This design was run with modified .lib files in place of the original ASAP7 PDK's. Gate delays, capacitances and power were changed (see the excerpt below), so these are not the results of the original ASAP7. The PDK's .lef, .gds and wire RC files are unchanged.

==> config.mk <==
export PLATFORM = asap7
export DESIGN_NAME = instr_fetch_unit_flat
export DESIGN_NICKNAME = d
export VERILOG_FILES = /design/src/rtl/instr_fetch_unit_if.sv /design/src/rtl/instr_fetch_unit.sv /design/src/flat_wrapper.sv
export SDC_FILE = /design/constraint.sdc
export NUM_CORES = 1
export LEC_CHECK = 0
export BUFFER_PORTS_ARGS = -buffer_cell BUFx2_ASAP7_75t_R
export CAP_MARGIN = 20
export CORE_ASPECT_RATIO = 0.6
export CORE_MARGIN = 3
export CORE_UTILIZATION = 47
export CORNER = TC
export CTS_BUF_LIST = BUFx8_ASAP7_75t_R BUFx16f_ASAP7_75t_R
export DETAILED_ROUTE_END_ITERATION = 12
export PLACE_DENSITY_LB_ADDON = 0.05
export SETUP_SLACK_MARGIN = 5.0
export SYNTH_ARGS = -nofsm -noshare
export SYNTH_HDL_FRONTEND = slang
export SYNTH_SLANG_ARGS = --single-unit
export TC_NLDM_LIB_FILES = /design/modified/asap7sc7p5t_AO_RVT_TT_nldm_211120.lib /design/modified/asap7sc7p5t_INVBUF_RVT_TT_nldm_220122.lib /design/modified/asap7sc7p5t_OA_RVT_TT_nldm_211120.lib /design/modified/asap7sc7p5t_SIMPLE_RVT_TT_nldm_211120.lib /design/modified/asap7sc7p5t_SEQ_RVT_TT_nldm_220123.lib
==> constraint.sdc <==
# times in ps, capacitances in fF
create_clock -name i_clock -period 250 [get_ports i_clock]
set_input_delay 12.5 -clock i_clock [delete_from_list [all_inputs] [get_ports i_clock]]
set_output_delay 12.5 -clock i_clock [all_outputs]
set_load 10 [all_outputs]
==> src/rtl/instr_fetch_unit_if.sv <==
// Fetch-unit bus interface.
// Groups the ROM read port and the issue handshake to the control circuit.
//   romAddr  : PC driven to the program ROM (fetch unit -> ROM)
//   romData  : combinational ROM word at romAddr (ROM -> fetch unit)
//   opcode   : registered opcode issued to the control circuit
//   execute  : one-cycle issue strobe
//   done     : control circuit finished the current instruction
//   busy     : an issued instruction is still waiting for done
// The master modport belongs to the fetch unit.
// The slave modport belongs to the ROM/control side.
interface instr_fetch_unit_if #(
  parameter int ADDR_W = 8
);
  logic [ADDR_W-1:0] romAddr;
  logic [7:0]        romData;
  logic [7:0]        opcode;
  logic              execute;
  logic              done;
  logic              busy;

  modport master (
    output romAddr,
    output opcode,
    output execute,
    output busy,
    input  romData,
    input  done
  );

  modport slave (
    input  romAddr,
    input  opcode,
    input  execute,
    input  busy,
    output romData,
    output done
  );
endinterface

==> src/rtl/instr_fetch_unit.sv <==
// Instruction fetch unit for the 4-bit processor datapath.
// Sequences the PC and fetches opcodes from the program ROM (run mode), or
// takes them from the manual switches on each debounced button press
// (single-step mode). Opcodes are issued one at a time with a one-cycle
// execute strobe, and the unit waits for done before issuing the next one.
// Ports:
//   i_clock               : system clock, all state on rising edge
//   i_reset               : synchronous active-high reset
//   i_singleStep          : 1 = manual opcode per button press, 0 = run from ROM
//   i_buttonForSingleStep : raw asynchronous, bouncy push button
//   i_opCode              : manual opcode switches
//   o_isRomDone           : sticky flag, ROM program completed
//   fetchBus              : ROM port and issue handshake (master side)
module instr_fetch_unit #(
  parameter int ADDR_W          = 8,
  parameter int PROG_LEN        = 16,
  parameter int DEBOUNCE_CYCLES = 4
) (
  input  logic                i_clock,
  input  logic                i_reset,
  input  logic                i_singleStep,
  input  logic                i_buttonForSingleStep,
  input  logic [7:0]          i_opCode,
  output logic                o_isRomDone,
  instr_fetch_unit_if.master  fetchBus
);

  localparam int CNT_W = (DEBOUNCE_CYCLES > 1) ? $clog2(DEBOUNCE_CYCLES) : 1;
  localparam logic [CNT_W-1:0]  DB_LAST = CNT_W'(DEBOUNCE_CYCLES - 1);
  localparam logic [ADDR_W-1:0] LAST_PC = ADDR_W'(PROG_LEN - 1);

  typedef enum logic [0:0] {
    IDLE      = 1'b0,
    WAIT_DONE = 1'b1
  } state_t;

  logic             r_sync1;
  logic             r_sync2;
  logic             r_dbLevel;
  logic             r_dbLevelPrev;
  logic [CNT_W-1:0] r_dbCount;
  logic             w_pressPulse;

  state_t           r_state;
  logic [ADDR_W-1:0] r_pc;
  logic [7:0]       r_opcode;
  logic             r_execute;
  logic             r_busy;
  logic             r_romDone;
  logic             r_fromRom;

  state_t           w_nextState;
  logic [ADDR_W-1:0] w_nextPc;
  logic [7:0]       w_nextOpcode;
  logic             w_nextExecute;
  logic             w_nextBusy;
  logic             w_nextRomDone;
  logic             w_nextFromRom;

  // The button first passes through a two-flop synchronizer.
  // A stable-level filter follows it. The debounced level flips only after
  // the synchronized input has disagreed with it for DEBOUNCE_CYCLES
  // cycles in a row. Any agreeing cycle restarts the count. r_dbLevelPrev
  // remembers the previous debounced level so that a rising edge can be
  // turned into a single press pulse.
  always_ff @(posedge i_clock) begin
    if (i_reset) begin
      r_sync1       <= 1'b0;
      r_sync2       <= 1'b0;
      r_dbLevel     <= 1'b0;
      r_dbLevelPrev <= 1'b0;
      r_dbCount     <= '0;
    end else begin
      r_sync1       <= i_buttonForSingleStep;
      r_sync2       <= r_sync1;
      r_dbLevelPrev <= r_dbLevel;
      if (r_sync2 == r_dbLevel) begin
        r_dbCount <= '0;
      end else if (r_dbCount == DB_LAST) begin
        r_dbLevel <= ~r_dbLevel;
        r_dbCount <= '0;
      end else begin
        r_dbCount <= r_dbCount + 1'b1;
      end
    end
  end

  // The press pulse lasts one cycle. It fires on a debounced 0->1 edge only.
  assign w_pressPulse = r_dbLevel & ~r_dbLevelPrev;

  // Next-state logic for the issue FSM.
  // Every next value defaults to its current value, except execute, which
  // defaults low so that it can only form a one-cycle pulse.
  // Mode is looked at only in IDLE. The instruction source is latched in
  // r_fromRom at issue time, so a mode change while waiting cannot alter
  // the completion action.
  // The first WAIT_DONE cycle is the execute cycle. Done is ignored there.
  always_comb begin
    w_nextState   = r_state;
    w_nextPc      = r_pc;
    w_nextOpcode  = r_opcode;
    w_nextExecute = 1'b0;
    w_nextBusy    = r_busy;
    w_nextRomDone = r_romDone;
    w_nextFromRom = r_fromRom;
    case (r_state)
      IDLE: begin
        if (!i_singleStep) begin
          if (!r_romDone) begin
            w_nextOpcode  = fetchBus.romData;
            w_nextExecute = 1'b1;
            w_nextBusy    = 1'b1;
            w_nextFromRom = 1'b1;
            w_nextState   = WAIT_DONE;
          end
        end else if (w_pressPulse) begin
          w_nextOpcode  = i_opCode;
          w_nextExecute = 1'b1;
          w_nextBusy    = 1'b1;
          w_nextFromRom = 1'b0;
          w_nextState   = WAIT_DONE;
        end
      end
      WAIT_DONE: begin
        if (!r_execute && fetchBus.done) begin
          w_nextBusy  = 1'b0;
          w_nextState = IDLE;
          if (r_fromRom) begin
            if (r_pc == LAST_PC) begin
              w_nextRomDone = 1'b1;
            end else begin
              w_nextPc = r_pc + 1'b1;
            end
          end
        end
      end
      default: begin
        w_nextState = IDLE;
      end
    endcase
  end

  // State register for the FSM and the datapath registers.
  // Reset has priority over everything, including a done that arrives
  // in the same cycle.
  always_ff @(posedge i_clock) begin
    if (i_reset) begin
      r_state   <= IDLE;
      r_pc      <= '0;
      r_opcode  <= '0;
      r_execute <= 1'b0;
      r_busy    <= 1'b0;
      r_romDone <= 1'b0;
      r_fromRom <= 1'b0;
    end else begin
      r_state   <= w_nextState;
      r_pc      <= w_nextPc;
      r_opcode  <= w_nextOpcode;
      r_execute <= w_nextExecute;
      r_busy    <= w_nextBusy;
      r_romDone <= w_nextRomDone;
      r_fromRom <= w_nextFromRom;
    end
  end

  assign fetchBus.romAddr = r_pc;
  assign fetchBus.opcode  = r_opcode;
  assign fetchBus.execute = r_execute;
  assign fetchBus.busy    = r_busy;
  assign o_isRomDone      = r_romDone;

endmodule
==> src/flat_wrapper.sv <==
// flat-port wrapper written by rule: the top's interface ports become plain ports
module instr_fetch_unit_flat 
#(
  parameter int ADDR_W          = 8,
  parameter int PROG_LEN        = 16,
  parameter int DEBOUNCE_CYCLES = 4
)
  (i_clock, i_reset, i_singleStep, i_buttonForSingleStep, i_opCode, o_isRomDone, fetchBus_romAddr, fetchBus_opcode, fetchBus_execute, fetchBus_busy, fetchBus_romData, fetchBus_done);
  instr_fetch_unit_if #(.ADDR_W(ADDR_W)) fetchBus_i ();
  input  logic i_clock;
  input  logic i_reset;
  input  logic i_singleStep;
  input  logic i_buttonForSingleStep;
  input  logic [7:0] i_opCode;
  output logic o_isRomDone;
  output wire logic [$bits(fetchBus_i.romAddr)-1:0] fetchBus_romAddr;
  output wire logic [$bits(fetchBus_i.opcode)-1:0] fetchBus_opcode;
  output wire logic [$bits(fetchBus_i.execute)-1:0] fetchBus_execute;
  output wire logic [$bits(fetchBus_i.busy)-1:0] fetchBus_busy;
  input wire logic [$bits(fetchBus_i.romData)-1:0] fetchBus_romData;
  input wire logic [$bits(fetchBus_i.done)-1:0] fetchBus_done;
  assign fetchBus_romAddr = fetchBus_i.romAddr;
  assign fetchBus_opcode = fetchBus_i.opcode;
  assign fetchBus_execute = fetchBus_i.execute;
  assign fetchBus_busy = fetchBus_i.busy;
  assign fetchBus_i.romData = fetchBus_romData;
  assign fetchBus_i.done = fetchBus_done;
  instr_fetch_unit #(.ADDR_W(ADDR_W), .PROG_LEN(PROG_LEN), .DEBOUNCE_CYCLES(DEBOUNCE_CYCLES)) u_core (.i_clock(i_clock), .i_reset(i_reset), .i_singleStep(i_singleStep), .i_buttonForSingleStep(i_buttonForSingleStep), .i_opCode(i_opCode), .o_isRomDone(o_isRomDone), .fetchBus(fetchBus_i));
endmodule
==> asap7_excerpts/config.mk <==
# From asap7/config.mk (excerpt)
# A value set with ?= is a default, which the design's own settings replace.
export DONT_USE_CELLS          = *x1p*_ASAP7* *xp*_ASAP7*
export DONT_USE_CELLS          += SDF* ICG*
export IO_PLACER_H             ?= M4
export IO_PLACER_V             ?= M5
export PLACE_DENSITY ?= 0.60
export MIN_ROUTING_LAYER       ?= M2
export MIN_CLK_ROUTING_LAYER   ?= M4
export MAX_ROUTING_LAYER       ?= M7
==> asap7_excerpts/tech.lef <==
# From asap7/lef/asap7_tech_1x_201209.lef (excerpt)
LAYER M2
  TYPE ROUTING ;
  DIRECTION HORIZONTAL ;
  WIDTH 0.018 ;
  PITCH 0.045 0.036 ;
END M2
LAYER M3
  TYPE ROUTING ;
  DIRECTION VERTICAL ;
  PITCH 0.036 ;
  WIDTH 0.018 ;
END M3
LAYER M4
  TYPE ROUTING ;
  DIRECTION HORIZONTAL ;
  PITCH 0.048 ;
  WIDTH 0.024 ;
END M4
LAYER M5
  TYPE ROUTING ;
  DIRECTION VERTICAL ;
  PITCH 0.048 ;
  WIDTH 0.024 ;
END M5
LAYER M6
  TYPE ROUTING ;
  DIRECTION HORIZONTAL ;
  PITCH 0.064 ;
  WIDTH 0.032 ;
END M6
LAYER M7
  TYPE ROUTING ;
  DIRECTION VERTICAL ;
  PITCH 0.064 ;
  WIDTH 0.032 ;
  TYPE ROUTING ;
  DIRECTION VERTICAL ;
END M7
# From asap7/lef/asap7sc7p5t_28_R_1x_220121a.lef (excerpt)
SITE asap7sc7p5t
  CLASS CORE ;
  SIZE 0.054 BY 0.270 ;
END asap7sc7p5t
==> asap7_excerpts/setRC.tcl <==
# From asap7/setRC.tcl (excerpt)
# Resistance in kohm and capacitance in fF, per um of wire. Final timing uses extracted values instead.
set_layer_rc -layer M2 -resistance 4.62311E-02 -capacitance 1.84542E-01
set_layer_rc -layer M3 -resistance 3.63251E-02 -capacitance 1.53955E-01
set_layer_rc -layer M4 -resistance 2.03083E-02 -capacitance 1.89434E-01
set_layer_rc -layer M5 -resistance 1.93005E-02 -capacitance 1.71593E-01
set_layer_rc -layer M6 -resistance 1.18619E-02 -capacitance 1.76146E-01
set_layer_rc -layer M7 -resistance 1.25311E-02 -capacitance 1.47030E-01
set_wire_rc -signal -resistance 3.23151E-02 -capacitance 1.73323E-01
set_wire_rc -clock -resistance 5.13971E-02 -capacitance 1.44549E-01
==> asap7_excerpts/modified/cells.lib <==
/* Modified .lib (not the original ASAP7 values) */
/* Excerpt of the modified library that the flow read. It holds, for a selection of cell families,
   the type with the most instances after synthesis (run 1). Some cells of the worst setup path
   after synthesis (run 1) are included. Delay tables are given for some arcs of that path, cut to
   the rows and columns near its slews and loads. Where several tables fit an arc's edges, the
   slowest sets its delay; tables that set no delay on this path are left out. The other tables are
   samples, cut to their first index points. Units and nominal conditions, the same in each file,
   are given once. Everything else is left out. */
/* /design/modified/asap7sc7p5t_AO_RVT_TT_nldm_211120.lib (modified) */
library (asap7sc7p5t_AO_RVT_TT_nldm_211120) {
  delay_model : table_lookup;
  capacitive_load_unit (1,ff);
  leakage_power_unit : "1pW";
  time_unit : "1ps";
  voltage_unit : "1V";
  nom_voltage : 0.7;
  lu_table_template (delay_template_7x7_x1) {
    variable_1 : input_net_transition;
    variable_2 : total_output_net_capacitance;
  }
  power_lut_template (power_template_7x7_x1) {
    variable_1 : input_transition_time;
    variable_2 : total_output_net_capacitance;
  }
  cell (AOI221x1_ASAP7_75t_R) {
    area : 0.20412;
    leakage_power () {
      value : 77.9111;
    }
    pin (Y) {
      direction : output;
      function : "(!A1 * !B1 * !C) + (!A1 * !B2 * !C) + (!A2 * !B1 * !C) + (!A2 * !B2 * !C)";
      timing () {
        related_pin : "A1";
        timing_sense : negative_unate;
        timing_type : combinational;
        cell_rise (delay_template_7x7_x1) {
          index_1 ("5, 10");
          index_2 ("0.72, 1.44");
          values ( \
            "12.3061, 15.9967", \
            "13.4382, 17.1594" \
          );
        }
      }
      internal_power () {
        related_pin : "C";
        when : "(!A1 * !A2 * !B1 * !B2)";
        rise_power (power_template_7x7_x1) {
          index_1 ("5, 10");
          index_2 ("0.72, 1.44");
          values ( \
            "0.239915, 0.243499", \
            "0.234721, 0.236501" \
          );
        }
      }
    }
    pin (A1) {
      direction : input;
      capacitance : 0.864631;
      rise_capacitance : 0.848259;
      fall_capacitance : 0.864631;
    }
    pin (A2) {
      direction : input;
      capacitance : 0.818753;
      rise_capacitance : 0.810251;
      fall_capacitance : 0.818753;
    }
    pin (B1) {
      direction : input;
      capacitance : 0.864321;
      rise_capacitance : 0.852128;
      fall_capacitance : 0.864321;
    }
    pin (B2) {
      direction : input;
      capacitance : 0.824283;
      rise_capacitance : 0.818202;
      fall_capacitance : 0.824283;
    }
    pin (C) {
      direction : input;
      capacitance : 0.851869;
      rise_capacitance : 0.851869;
      fall_capacitance : 0.851148;
    }
  }
}
/* /design/modified/asap7sc7p5t_INVBUF_RVT_TT_nldm_220122.lib (modified) */
library (asap7sc7p5t_INVBUF_RVT_TT_nldm_211120) {
  lu_table_template (delay_template_7x7_x1) {
    variable_1 : input_net_transition;
    variable_2 : total_output_net_capacitance;
  }
  power_lut_template (power_template_7x7_x1) {
    variable_1 : input_transition_time;
    variable_2 : total_output_net_capacitance;
  }
  cell (BUFx2_ASAP7_75t_R) {
    area : 0.0729;
    leakage_power () {
      value : 85.9484;
    }
    pin (Y) {
      direction : output;
      function : "A";
      timing () {
        related_pin : "A";
        timing_sense : positive_unate;
        timing_type : combinational;
        cell_rise (delay_template_7x7_x1) {
          index_1 ("5, 10");
          index_2 ("1.44, 2.88");
          values ( \
            "13.3685, 15.9859", \
            "14.7718, 17.3342" \
          );
        }
      }
    }
    pin (A) {
      direction : input;
      capacitance : 0.614421;
      rise_capacitance : 0.614421;
      fall_capacitance : 0.614364;
    }
  }
  cell (INVx1_ASAP7_75t_R) {
    area : 0.04374;
    leakage_power () {
      value : 26.6026;
    }
    pin (Y) {
      direction : output;
      function : "!A";
      timing () {
        related_pin : "A";
        timing_sense : negative_unate;
        timing_type : combinational;
        cell_rise (delay_template_7x7_x1) {
          index_1 ("5, 10");
          index_2 ("0.72, 1.44, 2.88");
          values ( \
            "7.45972, 10.6286, 16.8215", \
            "9.39531, 12.5452, 18.6979" \
          );
        }
      }
      internal_power () {
        related_pin : "A";
        rise_power (power_template_7x7_x1) {
          index_1 ("5, 10, 20");
          index_2 ("0.72, 1.44, 2.88");
          values ( \
            "0.139812, 0.143471, 0.145942", \
            "0.133673, 0.137124, 0.138181", \
            "0.13152, 0.133701, 0.138038" \
          );
        }
      }
    }
    pin (A) {
      direction : input;
      capacitance : 0.836903;
      rise_capacitance : 0.836903;
      fall_capacitance : 0.836523;
    }
  }
}
/* /design/modified/asap7sc7p5t_OA_RVT_TT_nldm_211120.lib (modified) */
library (asap7sc7p5t_OA_RVT_TT_nldm_211120) {
  lu_table_template (delay_template_7x7_x1) {
    variable_1 : input_net_transition;
    variable_2 : total_output_net_capacitance;
  }
  cell (OA211x2_ASAP7_75t_R) {
    area : 0.11664;
    leakage_power () {
      value : 87.1453;
    }
    pin (Y) {
      direction : output;
      function : "(A1 * B * C) + (A2 * B * C)";
      timing () {
        related_pin : "A1";
        timing_sense : positive_unate;
        timing_type : combinational;
        cell_rise (delay_template_7x7_x1) {
          index_1 ("5, 10");
          index_2 ("1.44, 2.88, 5.76");
          values ( \
            "25.0072, 28.987, 35.6316", \
            "26.3466, 30.3314, 36.9682" \
          );
        }
      }
    }
    pin (A1) {
      direction : input;
      capacitance : 0.663805;
      rise_capacitance : 0.657047;
      fall_capacitance : 0.663805;
    }
    pin (A2) {
      direction : input;
      capacitance : 0.702995;
      rise_capacitance : 0.702645;
      fall_capacitance : 0.702995;
    }
    pin (B) {
      direction : input;
      capacitance : 0.535584;
      rise_capacitance : 0.535584;
      fall_capacitance : 0.527067;
    }
    pin (C) {
      direction : input;
      capacitance : 0.550057;
      rise_capacitance : 0.550057;
      fall_capacitance : 0.538364;
    }
  }
}
/* /design/modified/asap7sc7p5t_SIMPLE_RVT_TT_nldm_211120.lib (modified) */
library (asap7sc7p5t_SIMPLE_RVT_TT_nldm_211120) {
  lu_table_template (delay_template_7x7_x1) {
    variable_1 : input_net_transition;
    variable_2 : total_output_net_capacitance;
  }
  cell (AND2x4_ASAP7_75t_R) {
    area : 0.1458;
    pin (Y) {
      direction : output;
      function : "(A * B)";
      timing () {
        related_pin : "B";
        timing_sense : positive_unate;
        timing_type : combinational;
        cell_rise (delay_template_7x7_x1) {
          index_1 ("40, 80, 160");
          index_2 ("2.88, 5.76");
          values ( \
            "35.6235, 40.2357", \
            "43.8165, 48.4743", \
            "54.4771, 59.3885" \
          );
        }
      }
    }
    pin (A) {
      direction : input;
      capacitance : 1.18647;
      rise_capacitance : 1.18647;
      fall_capacitance : 1.16016;
    }
    pin (B) {
      direction : input;
      capacitance : 1.14424;
      rise_capacitance : 1.14312;
      fall_capacitance : 1.14424;
    }
  }
  cell (AND3x1_ASAP7_75t_R) {
    area : 0.08748;
    leakage_power () {
      value : 83.6308;
    }
    pin (Y) {
      direction : output;
      function : "(A * B * C)";
    }
    pin (A) {
      direction : input;
      capacitance : 0.684116;
      rise_capacitance : 0.683358;
      fall_capacitance : 0.684116;
    }
    pin (B) {
      direction : input;
      capacitance : 0.641497;
      rise_capacitance : 0.641497;
      fall_capacitance : 0.627677;
    }
    pin (C) {
      direction : input;
      capacitance : 0.640656;
      rise_capacitance : 0.640656;
      fall_capacitance : 0.625561;
    }
  }
  cell (NAND2x1_ASAP7_75t_R) {
    area : 0.08748;
    leakage_power () {
      value : 41.9683;
    }
    pin (Y) {
      direction : output;
      function : "(!A) + (!B)";
      timing () {
        related_pin : "A";
        timing_sense : negative_unate;
        timing_type : combinational;
        cell_rise (delay_template_7x7_x1) {
          index_1 ("5, 10");
          index_2 ("0.72, 1.44, 2.88");
          values ( \
            "11.5186, 14.8088, 21.2263", \
            "13.4227, 16.8209, 23.217" \
          );
        }
      }
    }
    pin (A) {
      direction : input;
      capacitance : 1.17832;
      rise_capacitance : 1.17832;
      fall_capacitance : 1.13523;
    }
    pin (B) {
      direction : input;
      capacitance : 1.17849;
      rise_capacitance : 1.17672;
      fall_capacitance : 1.17849;
    }
  }
  cell (NOR2x1_ASAP7_75t_R) {
    area : 0.08748;
    leakage_power () {
      value : 45.1345;
    }
    pin (Y) {
      direction : output;
      function : "(!A * !B)";
      timing () {
        related_pin : "A";
        timing_sense : negative_unate;
        timing_type : combinational;
        cell_rise (delay_template_7x7_x1) {
          index_1 ("5, 10");
          index_2 ("0.72, 1.44");
          values ( \
            "8.64141, 11.2537", \
            "10.0414, 12.6743" \
          );
        }
      }
    }
    pin (A) {
      direction : input;
      capacitance : 1.04141;
      rise_capacitance : 1.00229;
      fall_capacitance : 1.04141;
    }
    pin (B) {
      direction : input;
      capacitance : 1.05787;
      rise_capacitance : 1.05787;
      fall_capacitance : 1.0553;
    }
  }
  cell (OR3x1_ASAP7_75t_R) {
    area : 0.08748;
    leakage_power () {
      value : 69.1505;
    }
    pin (Y) {
      direction : output;
      function : "(A) + (B) + (C)";
    }
    pin (A) {
      direction : input;
      capacitance : 0.692066;
      rise_capacitance : 0.692066;
      fall_capacitance : 0.689612;
    }
    pin (B) {
      direction : input;
      capacitance : 0.647083;
      rise_capacitance : 0.633839;
      fall_capacitance : 0.647083;
    }
    pin (C) {
      direction : input;
      capacitance : 0.647417;
      rise_capacitance : 0.632938;
      fall_capacitance : 0.647417;
    }
  }
  cell (OR4x1_ASAP7_75t_R) {
    area : 0.10206;
    pin (Y) {
      direction : output;
      function : "(A) + (B) + (C) + (D)";
      timing () {
        related_pin : "C";
        timing_sense : positive_unate;
        timing_type : combinational;
        cell_fall (delay_template_7x7_x1) {
          index_1 ("20, 40, 80");
          index_2 ("1.44, 2.88");
          values ( \
            "43.9922, 50.7129", \
            "47.9143, 54.6241", \
            "54.2226, 61.1943" \
          );
        }
      }
    }
    pin (A) {
      direction : input;
      capacitance : 0.697525;
      rise_capacitance : 0.697525;
      fall_capacitance : 0.693223;
    }
    pin (B) {
      direction : input;
      capacitance : 0.64567;
      rise_capacitance : 0.633057;
      fall_capacitance : 0.64567;
    }
    pin (C) {
      direction : input;
      capacitance : 0.640899;
      rise_capacitance : 0.628324;
      fall_capacitance : 0.640899;
    }
    pin (D) {
      direction : input;
      capacitance : 0.663661;
      rise_capacitance : 0.649107;
      fall_capacitance : 0.663661;
    }
  }
  cell (OR5x1_ASAP7_75t_R) {
    area : 0.11664;
    pin (Y) {
      direction : output;
      function : "(A) + (B) + (C) + (D) + (E)";
      timing () {
        related_pin : "B";
        timing_sense : positive_unate;
        timing_type : combinational;
        cell_fall (delay_template_7x7_x1) {
          index_1 ("20, 40");
          index_2 ("1.44, 2.88");
          values ( \
            "48.9753, 56.3682", \
            "53.3875, 60.7742" \
          );
        }
      }
    }
    pin (A) {
      direction : input;
      capacitance : 0.604493;
      rise_capacitance : 0.604493;
      fall_capacitance : 0.602897;
    }
    pin (B) {
      direction : input;
      capacitance : 0.54951;
      rise_capacitance : 0.536043;
      fall_capacitance : 0.54951;
    }
    pin (C) {
      direction : input;
      capacitance : 0.547567;
      rise_capacitance : 0.533713;
      fall_capacitance : 0.547567;
    }
    pin (D) {
      direction : input;
      capacitance : 0.548304;
      rise_capacitance : 0.534738;
      fall_capacitance : 0.548304;
    }
    pin (E) {
      direction : input;
      capacitance : 0.591954;
      rise_capacitance : 0.577406;
      fall_capacitance : 0.591954;
    }
  }
  cell (XNOR2x1_ASAP7_75t_R) {
    area : 0.17496;
    pin (Y) {
      direction : output;
      function : "(A * B) + (!A * !B)";
      timing () {
        related_pin : "B";
        timing_sense : negative_unate;
        timing_type : combinational;
        when : "!A";
        cell_rise (delay_template_7x7_x1) {
          index_1 ("20, 40, 80");
          index_2 ("0.72, 1.44");
          values ( \
            "17.0473, 20.8604", \
            "21.4056, 25.9345", \
            "27.6285, 33.3004" \
          );
        }
      }
    }
    pin (A) {
      direction : input;
      capacitance : 1.86906;
      rise_capacitance : 1.82822;
      fall_capacitance : 1.86906;
    }
    pin (B) {
      direction : input;
      capacitance : 1.86511;
      rise_capacitance : 1.85169;
      fall_capacitance : 1.86511;
    }
  }
  cell (XOR2x2_ASAP7_75t_R) {
    area : 0.16038;
    leakage_power () {
      value : 124.433;
    }
    pin (Y) {
      direction : output;
      function : "(A * !B) + (!A * B)";
    }
    pin (A) {
      direction : input;
      capacitance : 1.13263;
      rise_capacitance : 1.03215;
      fall_capacitance : 1.13263;
    }
    pin (B) {
      direction : input;
      capacitance : 1.1956;
      rise_capacitance : 1.1956;
      fall_capacitance : 1.18613;
    }
  }
}
/* /design/modified/asap7sc7p5t_SEQ_RVT_TT_nldm_220123.lib (modified) */
library (asap7sc7p5t_SEQ_RVT_TT_nldm_220123) {
  lu_table_template (delay_template_7x7) {
    variable_1 : input_net_transition;
    variable_2 : total_output_net_capacitance;
  }
  power_lut_template (passive_power_template_7x1) {
    variable_1 : input_transition_time;
  }
  cell (DFFHQNx1_ASAP7_75t_R) {
    area : 0.2916;
    leakage_power () {
      value : 112.571;
    }
    pin (QN) {
      direction : output;
      function : "IQN";
      timing () {
        related_pin : "CLK";
        timing_sense : non_unate;
        timing_type : rising_edge;
        cell_fall (delay_template_7x7) {
          index_1 ("5, 10");
          index_2 ("1.44, 2.88, 5.76, 11.52");
          values ( \
            "48.0976, 55.9977, 67.8026, 87.4027", \
            "49.7482, 57.6489, 69.4543, 89.0495" \
          );
        }
      }
    }
    pin (CLK) {
      direction : input;
      capacitance : 0.450999;
      rise_capacitance : 0.450744;
      fall_capacitance : 0.450999;
      internal_power () {
        when : "(!D * !QN)";
        fall_power (passive_power_template_7x1) {
          index_1 ("5, 10, 20");
          values ( \
            "0.631221, 0.627446, 0.620957" \
          );
        }
      }
    }
    pin (D) {
      direction : input;
      capacitance : 0.530881;
      rise_capacitance : 0.530881;
      fall_capacitance : 0.527921;
    }
    ff (IQN,IQNN) {
      clocked_on : "CLK";
      next_state : "!D";
    }
  }
}
Results with the modified .lib:
* Cells and area after synthesis (run 1), for the excerpt's cell types *
instances and area
  cell type         count  area of all instances (sq um)
  INVx1             35     1.531
  DFFHQNx1          27     7.873
  NAND2x1           14     1.225
  OA211x2           11     1.283
  AOI221x1          8      1.633
  NOR2x1            6      0.525
  BUFx2             6      0.437
  OR3x1             5      0.437
  OR4x1             3      0.306
  AND3x1            3      0.262
  XOR2x2            2      0.321
  XNOR2x1           1      0.175
  AND2x4            1      0.146
  OR5x1             1      0.117
  other types (11)  25     2.697
  total             148    18.969

* Cell delays on the worst setup path before layout (run 1) *
No wires, ideal clock.

start of the path
  path type = reg-to-reg
  launch clock arrival = 0.0 ps

arc by arc
  cell type  pins       edges         input transition (ps)  load capacitance (fF)  arc delay (ps)
  DFFHQNx1   CLK to QN  rise to fall  0.0                    4.75                   62.0
  OR4x1      C to Y     fall to fall  44.4                   2.74                   54.7
  OR5x1      B to Y     fall to fall  28.6                   2.49                   56.3
  XNOR2x1    B to Y     fall to rise  29.5                   1.14                   21.6
  AND2x4     B to Y     rise to rise  41.9                   0.53                   32.2

at the end point
  arrival time = 226.8 ps
  data required time = 231.3 ps
  slack = 4.5 ps

Results with the modified .lib:
==> results of run 1 <==
-- through the flow --
step	setup slack, ps	power [mW]	util, %
after global routing	17.0	0.306	62.8
after CTS	22.9	0.301	62.8
after detailed placement	17.4	0.214	60.8
final	21.8	0.299	62.8
after floorplan	6.32	0.200	-
after global placement	20.6	0.214	60.8
-- worst max path at each step --
stage | startpoint | cells past startpoint | to
2_1_floorplan | u_core.fetchBus.romAddr[2]$_SDFFE_PP0P_ | 4 | u_core.fetchBus.romAddr[7]$_SDFFE_PP0P_
3_3_place_gp | u_core.fetchBus.romAddr[3]$_SDFFE_PP0P_ | 4 | u_core.fetchBus.romAddr[6]$_SDFFE_PP0P_
3_5_place_dp | u_core.fetchBus.romAddr[3]$_SDFFE_PP0P_ | 4 | u_core.fetchBus.romAddr[6]$_SDFFE_PP0P_
4_1_cts | u_core.fetchBus.romAddr[3]$_SDFFE_PP0P_ | 4 | u_core.fetchBus.romAddr[6]$_SDFFE_PP0P_
5_1_grt | u_core.fetchBus.romAddr[0]$_SDFFE_PP0P_ | 4 | u_core.fetchBus.romAddr[4]$_SDFFE_PP0P_
6_report | u_core.fetchBus.romAddr[3]$_SDFFE_PP0P_ | 4 | u_core.fetchBus.romAddr[4]$_SDFFE_PP0P_
-- what timing repair did --
action                    4_1_cts  5_1_grt
hold buffers                    2        0
setup buffers                   0        0
hold endpoints to repair        2        0
-- cell type report --
class	instances	area share (%)
inverters	35	6.52
flip-flops and latches	27	33.5
multi-input cells	78	37.9
clock buffers	3	2.23
clock inverters	1	0.310
well taps	34	4.22
repair buffers	48	15.3
-- critical path, stage by stage, from the launching register on --
cell                  delay [ps]
DFFHQNx1_ASAP7_75t_R          52
OR4x1_ASAP7_75t_R             53
OR3x1_ASAP7_75t_R             57
OR3x1_ASAP7_75t_R             41
AOI21x1_ASAP7_75t_R           11
-- synthesized netlist by cell type --
library cell          count  share of area, %
BUFx2_ASAP7_75t_R         6               2.3
OR5x1_ASAP7_75t_R         1              0.61
OA211x2_ASAP7_75t_R      11               6.8
XOR2x2_ASAP7_75t_R        2               1.7
NAND2x1_ASAP7_75t_R      14               6.5
XNOR2x1_ASAP7_75t_R       1              0.92
AOI21x1_ASAP7_75t_R       5               3.1
OR2x2_ASAP7_75t_R         4               1.8
BUFx6f_ASAP7_75t_R        1              0.77
AOI211x1_ASAP7_75t_R      1              0.92
INVx1_ASAP7_75t_R        35               8.1
NOR2x1_ASAP7_75t_R        6               2.8
AND2x4_ASAP7_75t_R        1              0.77
DFFHQNx1_ASAP7_75t_R     27                42
OR3x1_ASAP7_75t_R         5               2.3
AO32x1_ASAP7_75t_R        1              0.61
OAI21x1_ASAP7_75t_R       5               3.1
AO21x1_ASAP7_75t_R        3               1.4
AND3x1_ASAP7_75t_R        3               1.4
OR4x1_ASAP7_75t_R         3               1.6
AND4x1_ASAP7_75t_R        1              0.54
AND2x2_ASAP7_75t_R        1              0.46
AOI221x1_ASAP7_75t_R      8               8.6
OA21x2_ASAP7_75t_R        2               1.1
BUFx3_ASAP7_75t_R         1              0.46
-- registers in the layout, summed over array words and instances, names as in the netlist --
name and flops:
u_core.r_sync2 1, u_core.fetchBus.execute 1, u_core.fetchBus.busy 1, u_core.r_fromRom 1, u_core.fetchBus.opcode 8, u_core.o_isRomDone 1
u_core.r_sync1 1, u_core.r_dbCount 2, u_core.fetchBus.romAddr 8, u_core.r_dbLevel 1, u_core.r_dbLevelPrev 1, u_core.r_state 1
-- kinds of logic (layout without fill, tap and decap cells) --
kind of cell           count (synthesis)  count (layout)  synth area share (%)
AO/OA/AOI/OAI                         36              36                  25.5
XOR/XNOR                               3               3                  2.61
buffers and inverters                 43              87                  11.6
flip-flops                            27              27                  41.5
AND/OR/NAND/NOR                       39              39                  18.8
-- report_power, final --
group / switching, mW / total [mW] / internal [mW]
Clock: 0.0407 / 0.0887 / 0.0481
Sequential: 0.00410 / 0.153 / 0.149
Combinational: 0.0360 / 0.0571 / 0.0212
-- cell usage in the layout, fill, tap and decap left out --
| cell type | instances |
|---|---|
| NOR2x1_ASAP7_75t_R | 6 |
| OR5x1_ASAP7_75t_R | 1 |
| DFFHQNx1_ASAP7_75t_R | 27 |
| AND2x2_ASAP7_75t_R | 1 |
| XOR2x2_ASAP7_75t_R | 2 |
| OA21x2_ASAP7_75t_R | 2 |
| AOI221x1_ASAP7_75t_R | 8 |
| BUFx8_ASAP7_75t_R | 3 |
| BUFx2_ASAP7_75t_R | 41 |
| AO32x1_ASAP7_75t_R | 1 |
| NAND2x1_ASAP7_75t_R | 14 |
| OR3x1_ASAP7_75t_R | 5 |
| AOI211x1_ASAP7_75t_R | 1 |
| INVx3_ASAP7_75t_R | 1 |
| AOI21x1_ASAP7_75t_R | 5 |
| OR4x1_ASAP7_75t_R | 3 |
| AND3x1_ASAP7_75t_R | 3 |
| OR2x2_ASAP7_75t_R | 4 |
| XNOR2x1_ASAP7_75t_R | 1 |
| AO21x1_ASAP7_75t_R | 3 |
| INVx1_ASAP7_75t_R | 35 |
| OAI21x1_ASAP7_75t_R | 5 |
| AND2x4_ASAP7_75t_R | 1 |
| BUFx3_ASAP7_75t_R | 7 |
| OA211x2_ASAP7_75t_R | 11 |
| AND4x1_ASAP7_75t_R | 1 |
-- routing by layer --
layer  global-route usage, %  wire (um)  up-vias
M2                      6.25        144      712
M3                      5.30        166       70
M1                         -          -      572
M6                         0          0        0
M4                      2.55         55       25
M5                      1.72         37        0
M7                         0          0        -
==> flow_summary.yaml, run 1 <==
clock_network:
  cts.path.max_buffers: 2
  clkLatencyLatePin_ps: 37
  cts_tree: "done"
  clock_slew_seen_by_the_registers_of_the_worst_setup_and_hold_paths_ps: 15
  ctsResizeCount: 0
  clock_tree.htree_level_count: 1
  clock_buffers_created_by_tritoncts: 3
  clock_sink_count: 27
  cts_root_buffer: "BUFx8_ASAP7_75t_R"
timing:
  fin_skew_ps: 2.34
  rsz0062_at_grt: "no"
  report.final.slew_viol_count: 0
  final.period_utilization_pct: 91.3
  setup_viol_count_final: 0
  fmax_mhz: 4380
  hold-worst-slack_ps: 9.33
  worst_slew_margin_rel_pct: 69.1
  finalHoldViolations: 0
  totalNegativeSetupSlack_ps: 0
  tightestPinTransition_ps: 99.0
  period_needed_ps: 228
drt:
  routed_wirelength_um: 403
  detail_route.wl_per_cell_um: 1.78
  first_pass_iters: 2
  drt_drc_violations_left: 0
  routed_via_density: 6.10
  detailedRoute.firstIterationViolations: 26
  via_count: 1379
  ant_nets: 0
floorplan:
  die_area_um2: 155
  floorplan.die.height_um: 10.9
  floorplan.core_area_um2: 37.4
  core.rowCount: 17
  initial_core_util_pct: 50.7
  pin_count: 40
  floorplan.die.width_um: 14.2
synth:
  yosysWarningCount: 1
  mappedNetlistArea_um2: 19.0
  synthDistinctLibCells: 25
  synthesis.area_per_instance_um2: 0.128
  synth-seq-cells: 27
  synth_sequential_area_ratio_pct: 41.5
  postSynthCellCount: 148
  synth_fp_nets: 169
worst_hold_path:
  hold_path_start: "i_buttonForSingleStep"
  hp-class: "in2reg"
  worst_hold_path.num_cells: 3
  min_to: "u_core.r_sync1$_SDFF_PP0_"
setup_path:
  reg2regPathDepth: 4
  startpoint_type: "flip-flop"
  path_class: "reg2reg"
  cp_data_arrival_time_ps: 251
  cp.required_ps: 273
  worstPathMaxFanout: 6
  beginning_of_the_worst_register_to_register_path: "u_core.fetchBus.romAddr[3]$_SDFFE_PP0P_"
  worstSetupEndpointType: "flip-flop"
  rr_endpoint: "u_core.fetchBus.romAddr[4]$_SDFFE_PP0P_"
  worst-r2r-setup-slack_ps: 22
layout:
  layout.cells.non_filler: 226
  synthToLayoutAreaGrowth_pct: 23.8
  postLayoutCellArea_um2: 23.5
  multi_input_gate_area_um2: 8.89
  n_antenna_cell: 0
  sequential_cell_area_um2: 7.87
  final_layout_size_suffix_gt1_share_pct: 38.0
  num-fill-cells: 208
  layout.nets: 214
placed_design:
  gp_congestion: 0.525
  dp_hpwl_um: 345
  port-buffer-count: 39
  numPlacedInstances: 220
  place_area_um2: 22.7
power:
  peakVddDrop_v: 0.00466
  pwr_density_cell_mw_per_mm2: 12700
  power.leakage_nw: 11.8
grt:
  first_pass_grt_wire_length_um: 634
  gr-usage-all-layers_pct: 3.18
  grt_start_max_net_pins: 22
  grt.overflow.total: 0
  via_count_of_the_first_global_routing_pass: 1363
flow_run:
  maxCapViolations: 0
status:
  run_status: "finished clean"
Power figures use the tool's default switching activity.
==> run 2, diff against run 1 <==
==> constraint.sdc (replaced) <==
# times in ps, capacitances in fF
create_clock -name i_clock -period 250 [get_ports i_clock]
set_input_delay 0 -clock i_clock [delete_from_list [all_inputs] [get_ports i_clock]]
set_output_delay 0 -clock i_clock [all_outputs]
set_load 10 [all_outputs]
Results with the modified .lib:
==> run 2 against run 1 <==
Compared with the run above: non-clock buffer count rose by 1; flip-flop and latch count did not move; critical path depth unchanged; critical path type unchanged; critical endpoint unchanged; largest power group unchanged.
==> flow_summary.yaml, run 2 (synthesis results as in run 1) <==
worst_hold_path:
  hp-class: "in2reg"
  worst_hold_path.num_cells: 2
timing:
  worst_slew_margin_rel_pct: 69.2
  tightestPinTransition_ps: 98.5
  period_needed_ps: 228
  fmax_mhz: 4380
  final.period_utilization_pct: 91.4
  totalNegativeSetupSlack_ps: 0
  fin_skew_ps: 2.21
  setup_viol_count_final: 0
  rsz0062_at_grt: "no"
  report.final.slew_viol_count: 0
  finalHoldViolations: 0
drt:
  drt_drc_violations_left: 0
  ant_nets: 0
  detailedRoute.firstIterationViolations: 44
  first_pass_iters: 2
  detail_route.wl_per_cell_um: 1.81
  routed_via_density: 5.96
  via_count: 1354
  routed_wirelength_um: 410
grt:
  grt_start_max_net_pins: 22
  via_count_of_the_first_global_routing_pass: 1355
  grt.overflow.total: 0
  gr-usage-all-layers_pct: 3.28
  first_pass_grt_wire_length_um: 649
power:
  power.leakage_nw: 11.8
  power.sequential.fraction_pct: 51.5
  swShare_pct: 26.8
  intPower_mw: 0.218
  total_switching_power_mw: 0.0797
  post-layout-total-power_mw: 0.297
  pwr-share-clk_pct: 29.2
  peakVddDrop_v: 0.00379
  combinational_share_of_power_pct: 19.3
  pwr_density_cell_mw_per_mm2: 12600
placed_design:
  gp_congestion: 0.526
  port-buffer-count: 39
  dp_hpwl_um: 341
setup_path:
  path_class: "reg2reg"
  reg2regPathDepth: 4
  timing.critical_path.depth: 4
  path_cells: "OR4x1 -> OR3x1 -> OR3x1 -> AOI21x1"
  worstPathMaxFanout: 6
  critPathTopFamily: "simple AND/OR/NAND/NOR gates"
  cp_data_arrival_time_ps: 251
  crit_path_frequent_cell: "OR3x1_ASAP7_75t_R"
  cp_num_buf_inv: 0
  critical_path.slowest_cell: "OR3x1_ASAP7_75t_R"
  worstSetupEndpointType: "flip-flop"
  startpoint_type: "flip-flop"
  critPathMaxStageDelay_ps: 57
  cp.required_ps: 273
floorplan:
  initial_core_util_pct: 50.7
  die_area_um2: 155
  floorplan.core_area_um2: 37.4
  pin_count: 40
  floorplan.die.height_um: 10.9
  floorplan.die.width_um: 14.2
  core.rowCount: 17
clock_network:
  clock_sink_count: 27
  clock_slew_seen_by_the_registers_of_the_worst_setup_and_hold_paths_ps: 15
  cts_root_buffer: "BUFx8_ASAP7_75t_R"
  clock_buffers_created_by_tritoncts: 3
  clock_tree.htree_level_count: 1
  cts.path.max_buffers: 2
  cts_tree: "done"
  clkLatencyLatePin_ps: 37
  ctsResizeCount: 0
layout:
  num-fill-cells: 205
  layout.core_utilization_pct: 62.9
  sequential_cell_area_um2: 7.87
  layout.nets: 215
  most_common_library_cell_in_the_layout_ignoring_fill_and_taps: "BUFx2_ASAP7_75t_R"
  n_antenna_cell: 0
  layout.cells.most_common_list: "BUFx2_ASAP7_75t_R (43), INVx1_ASAP7_75t_R (35), DFFHQNx1_ASAP7_75t_R (27)"
  multi_input_gate_area_um2: 8.89
  final_layout_size_suffix_gt1_share_pct: 38.3
  synthToLayoutAreaGrowth_pct: 24.1
flow_run:
  maxCapViolations: 0
status:
  run_status: "finished clean"
==> run 2: cell count changes in the layout (fill, tap and decap cells not counted), sizes merged <==
cell / delta
BUF: +1
==> run 2: final timing paths <==
path	slack, ps	endpoint	start
worst max-delay path	22	u_core.fetchBus.romAddr[4]$_SDFFE_PP0P_	u_core.fetchBus.romAddr[3]$_SDFFE_PP0P_
worst min-delay path	1	u_core.fetchBus.romAddr[4]$_SDFFE_PP0P_	i_reset
worst max register to register	22	u_core.fetchBus.romAddr[4]$_SDFFE_PP0P_	u_core.fetchBus.romAddr[3]$_SDFFE_PP0P_
worst min register to register	46	u_core.r_sync2$_SDFF_PP0_	u_core.r_sync1$_SDFF_PP0_
==> run 2: per-layer routing <==
| layer | share of wire, % | vias to the layer above | wire, um | global-route usage, % |
|---|---|---|---|---|
| M7 | 0 | - | 0 | 0 |
| M6 | 0 | 0 | 0 | 0 |
| M5 | 11 | 0 | 44 | 1.97 |
| M4 | 13 | 31 | 52 | 2.60 |
| M3 | 40 | 66 | 166 | 5.30 |
| M2 | 36 | 683 | 147 | 6.48 |
| M1 | - | 574 | - | - |
==> run 2: power by group through the flow <==
stage / sequential, mW / clock [mW] / combinational [mW]
2_1_floorplan: 0.157 / 0 / 0.0430
3_3_place_gp: 0.157 / 0 / 0.0565
3_5_place_dp: 0.157 / 0 / 0.0568
4_1_cts: 0.153 / 0.0876 / 0.0580
5_1_grt: 0.153 / 0.0919 / 0.0599
6_report: 0.153 / 0.0868 / 0.0574
==> run 2: layout make-up <==
class,instances,area share (%)
inverters,35,6.51
multi-input cells,78,37.8
flip-flops and latches,27,33.5
clock buffers,3,2.23
repair buffers,49,15.6
clock inverters,1,0.248
well taps,34,4.21
==> run 2: metrics by stage <==
step | hold WS (ps) | instance area [um^2] | std cells | worst slack, ps
floorplan | 10.7 | 19.0 | 148 | 6.32
detailed placement | 24.9 | 22.7 | 219 | 17.4
CTS | 0.371 | 23.5 | 227 | 21.2
finish | 1.17 | 23.5 | 227 | 21.5
global route | 3.78 | 23.5 | 227 | 12.4
global placement | 24.5 | 22.7 | 219 | 20.9
==> run 2: worst reg2reg max path: cells and delay by family, from the launching register on <==
kind | cells | stage delay (ps)
flip-flops | 1 | 52
AND/OR/NAND/NOR | 3 | 153
AO/OA/AOI/OAI | 1 | 11
==> run 2: timing repair <==
action,CTS,global route
setup buffers,0,0
endpoints found under the hold margin,2,0
hold buffers,4,0
==> run 3, diff against run 2 <==
--- a/config.mk
+++ b/config.mk
@@ -13,7 +13,7 @@
 export CORNER = TC
 export CTS_BUF_LIST = BUFx8_ASAP7_75t_R BUFx16f_ASAP7_75t_R
 export DETAILED_ROUTE_END_ITERATION = 12
-export PLACE_DENSITY_LB_ADDON = 0.05
+export PLACE_DENSITY = 0.76
 export SETUP_SLACK_MARGIN = 5.0
 export SYNTH_ARGS = -nofsm -noshare
 export SYNTH_HDL_FRONTEND = slang
Results with the modified .lib:
==> run 3 against run 2 <==
Compared with the run above: cell area is 0.99% higher; critical endpoint unchanged; sequential power about the same; highest routed layer unchanged; final cell count grew 1.3%; critical path type unchanged; hold slack better by 5.9 ps.
==> flow_summary.yaml, run 3 (synthesis results as in run 1) <==
status:
  run_status: "finished clean"
timing:
  hold-worst-slack_ps: 7.04
  finalHoldViolations: 0
  final.period_utilization_pct: 92.4
  min_setup_slack_post_route_ps: 19.1
  fmax_mhz: 4330
  tightestPinTransition_ps: 99.0
  report.final.slew_viol_count: 0
  rsz0062_at_grt: "no"
  period_needed_ps: 231
  fin_skew_ps: 1.69
  setup_viol_count_final: 0
  totalNegativeSetupSlack_ps: 0
  worst_slew_margin_rel_pct: 69.1
layout:
  most_common_library_cell_in_the_layout_ignoring_fill_and_taps: "BUFx2_ASAP7_75t_R"
  layout.nets: 218
  layout.cells.most_common_list: "BUFx2_ASAP7_75t_R (45), INVx1_ASAP7_75t_R (35), DFFHQNx1_ASAP7_75t_R (27)"
  layout.cells.non_filler: 230
  n_antenna_cell: 0
  postLayoutCellArea_um2: 23.8
  synthToLayoutAreaGrowth_pct: 25.3
  final_layout_size_suffix_gt1_share_pct: 39.3
  layout.core_utilization_pct: 63.5
power:
  post-layout-total-power_mw: 0.299
  power.leakage_nw: 11.9
  pwr_density_cell_mw_per_mm2: 12600
  peakVddDrop_v: 0.00443
grt:
  via_count_of_the_first_global_routing_pass: 1375
  grt.overflow.total: 0
  grt_start_max_net_pins: 22
  gr-usage-all-layers_pct: 3.37
  first_pass_grt_wire_length_um: 658
drt:
  detail_route.wl_per_cell_um: 1.88
  detailedRoute.firstIterationViolations: 36
  first_pass_iters: 2
  ant_nets: 0
  via_count: 1405
  routed_wirelength_um: 432
  drt_drc_violations_left: 0
  routed_via_density: 6.11
clock_network:
  cts_root_buffer: "BUFx8_ASAP7_75t_R"
  post_cts_setup_driven_buffer_insertion_count: 0
  clock_slew_seen_by_the_registers_of_the_worst_setup_and_hold_paths_ps: 14
  clock_tree.htree_level_count: 1
  clkLatencyLatePin_ps: 36
  clock_buffers_created_by_tritoncts: 3
  clock_sink_count: 27
  cts.path.max_buffers: 2
  cts_tree: "done"
floorplan:
  floorplan.core_area_um2: 37.4
  initial_core_util_pct: 50.7
  floorplan.die.width_um: 14.2
  pin_count: 40
  die_area_um2: 155
  core.rowCount: 17
  floorplan.die.height_um: 10.9
setup_path:
  worstPathMaxFanout: 6
  cp_data_arrival_time_ps: 253
  crit_path_frequent_cell: "OR3x1_ASAP7_75t_R"
  critPathMaxStageDelay_ps: 57
  cp.required_ps: 273
  path_class: "reg2reg"
  beginning_of_the_worst_register_to_register_path: "u_core.fetchBus.romAddr[3]$_SDFFE_PP0P_"
  worstSetupEndpointType: "flip-flop"
  startpoint_type: "flip-flop"
  reg2regPathDepth: 4
  worst-r2r-setup-slack_ps: 19
  path_cells: "OR4x1 -> OR3x1 -> OR3x1 -> AOI21x1"
  rr_endpoint: "u_core.fetchBus.romAddr[4]$_SDFFE_PP0P_"
  critical_path.slowest_cell: "OR3x1_ASAP7_75t_R"
worst_hold_path:
  min_to: "u_core.fetchBus.opcode[2]$_SDFFE_PP0P_"
  hp-class: "in2reg"
  worst_hold_path.num_cells: 4
  hold_path_start: "fetchBus_romData[2]"
flow_run:
  maxCapViolations: 0
placed_design:
  place_ws_ps: 18.5
  dp_hpwl_um: 365
  numPlacedInstances: 220
  place_area_um2: 22.7
  port-buffer-count: 39
  gp_congestion: 0.519
-- run 3: cell types whose count changed in the layout (fill, tap and decap cells not counted), sizes merged --
cell  before  now
BUF       52   55
-- run 3: how the worst max path moves through the flow --
stage | start | endpoint | slack (ps) | cells past startpoint
floorplan | u_core.fetchBus.romAddr[2]$_SDFFE_PP0P_ | u_core.fetchBus.romAddr[7]$_SDFFE_PP0P_ | 6 | 4
global placement | u_core.fetchBus.romAddr[3]$_SDFFE_PP0P_ | u_core.fetchBus.romAddr[6]$_SDFFE_PP0P_ | 22 | 4
detailed placement | u_core.fetchBus.romAddr[3]$_SDFFE_PP0P_ | u_core.fetchBus.romAddr[6]$_SDFFE_PP0P_ | 18 | 4
CTS | u_core.fetchBus.romAddr[3]$_SDFFE_PP0P_ | u_core.fetchBus.romAddr[4]$_SDFFE_PP0P_ | 19 | 4
global route | u_core.fetchBus.romAddr[3]$_SDFFE_PP0P_ | u_core.fetchBus.romAddr[4]$_SDFFE_PP0P_ | 12 | 4
finish | u_core.fetchBus.romAddr[3]$_SDFFE_PP0P_ | u_core.fetchBus.romAddr[4]$_SDFFE_PP0P_ | 19 | 4
-- run 3: power breakdown --
part / switching, mW / leakage, nW / internal, mW
combinational: 0.0365 / 8.52 / 0.0222
sequential: 0.00428 / 2.95 / 0.149
clock: 0.0391 / 0.478 / 0.0474
total: 0.0799 / 11.9 / 0.219
-- run 3: final cells by class --
cell class | count | area [um^2]
flip-flops and latches | 27 | 7.87
inverters | 35 | 1.53
repair buffers | 52 | 3.89
fillers | 207 | 13.7
well taps | 34 | 0.991
clock buffers | 3 | 0.525
clock inverters | 1 | 0.0583
multi-input cells | 78 | 8.89
-- run 3: metal layers --
layer,share of wire (%),GRT usage [%],up-vias,routed length [um]
M2,32,6.15,722,140
M7,0,0,-,0
M1,-,-,579,-
M5,10,1.97,0,45
M3,44,5.94,77,188
M6,0,0,0,0
M4,14,2.70,27,59
-- run 3: critical path: cells and delay by family (launching register included) --
family | cells | cell delay [ps]
simple gates | 3 | 153
flops | 1 | 52
compound gates | 1 | 11
-- run 3: repair_timing --
| action | in CTS | in global routing |
|---|---|---|
| resized for setup | 0 | 0 |
| hold buffers | 6 | 0 |
| hold endpoints to repair | 5 | 0 |
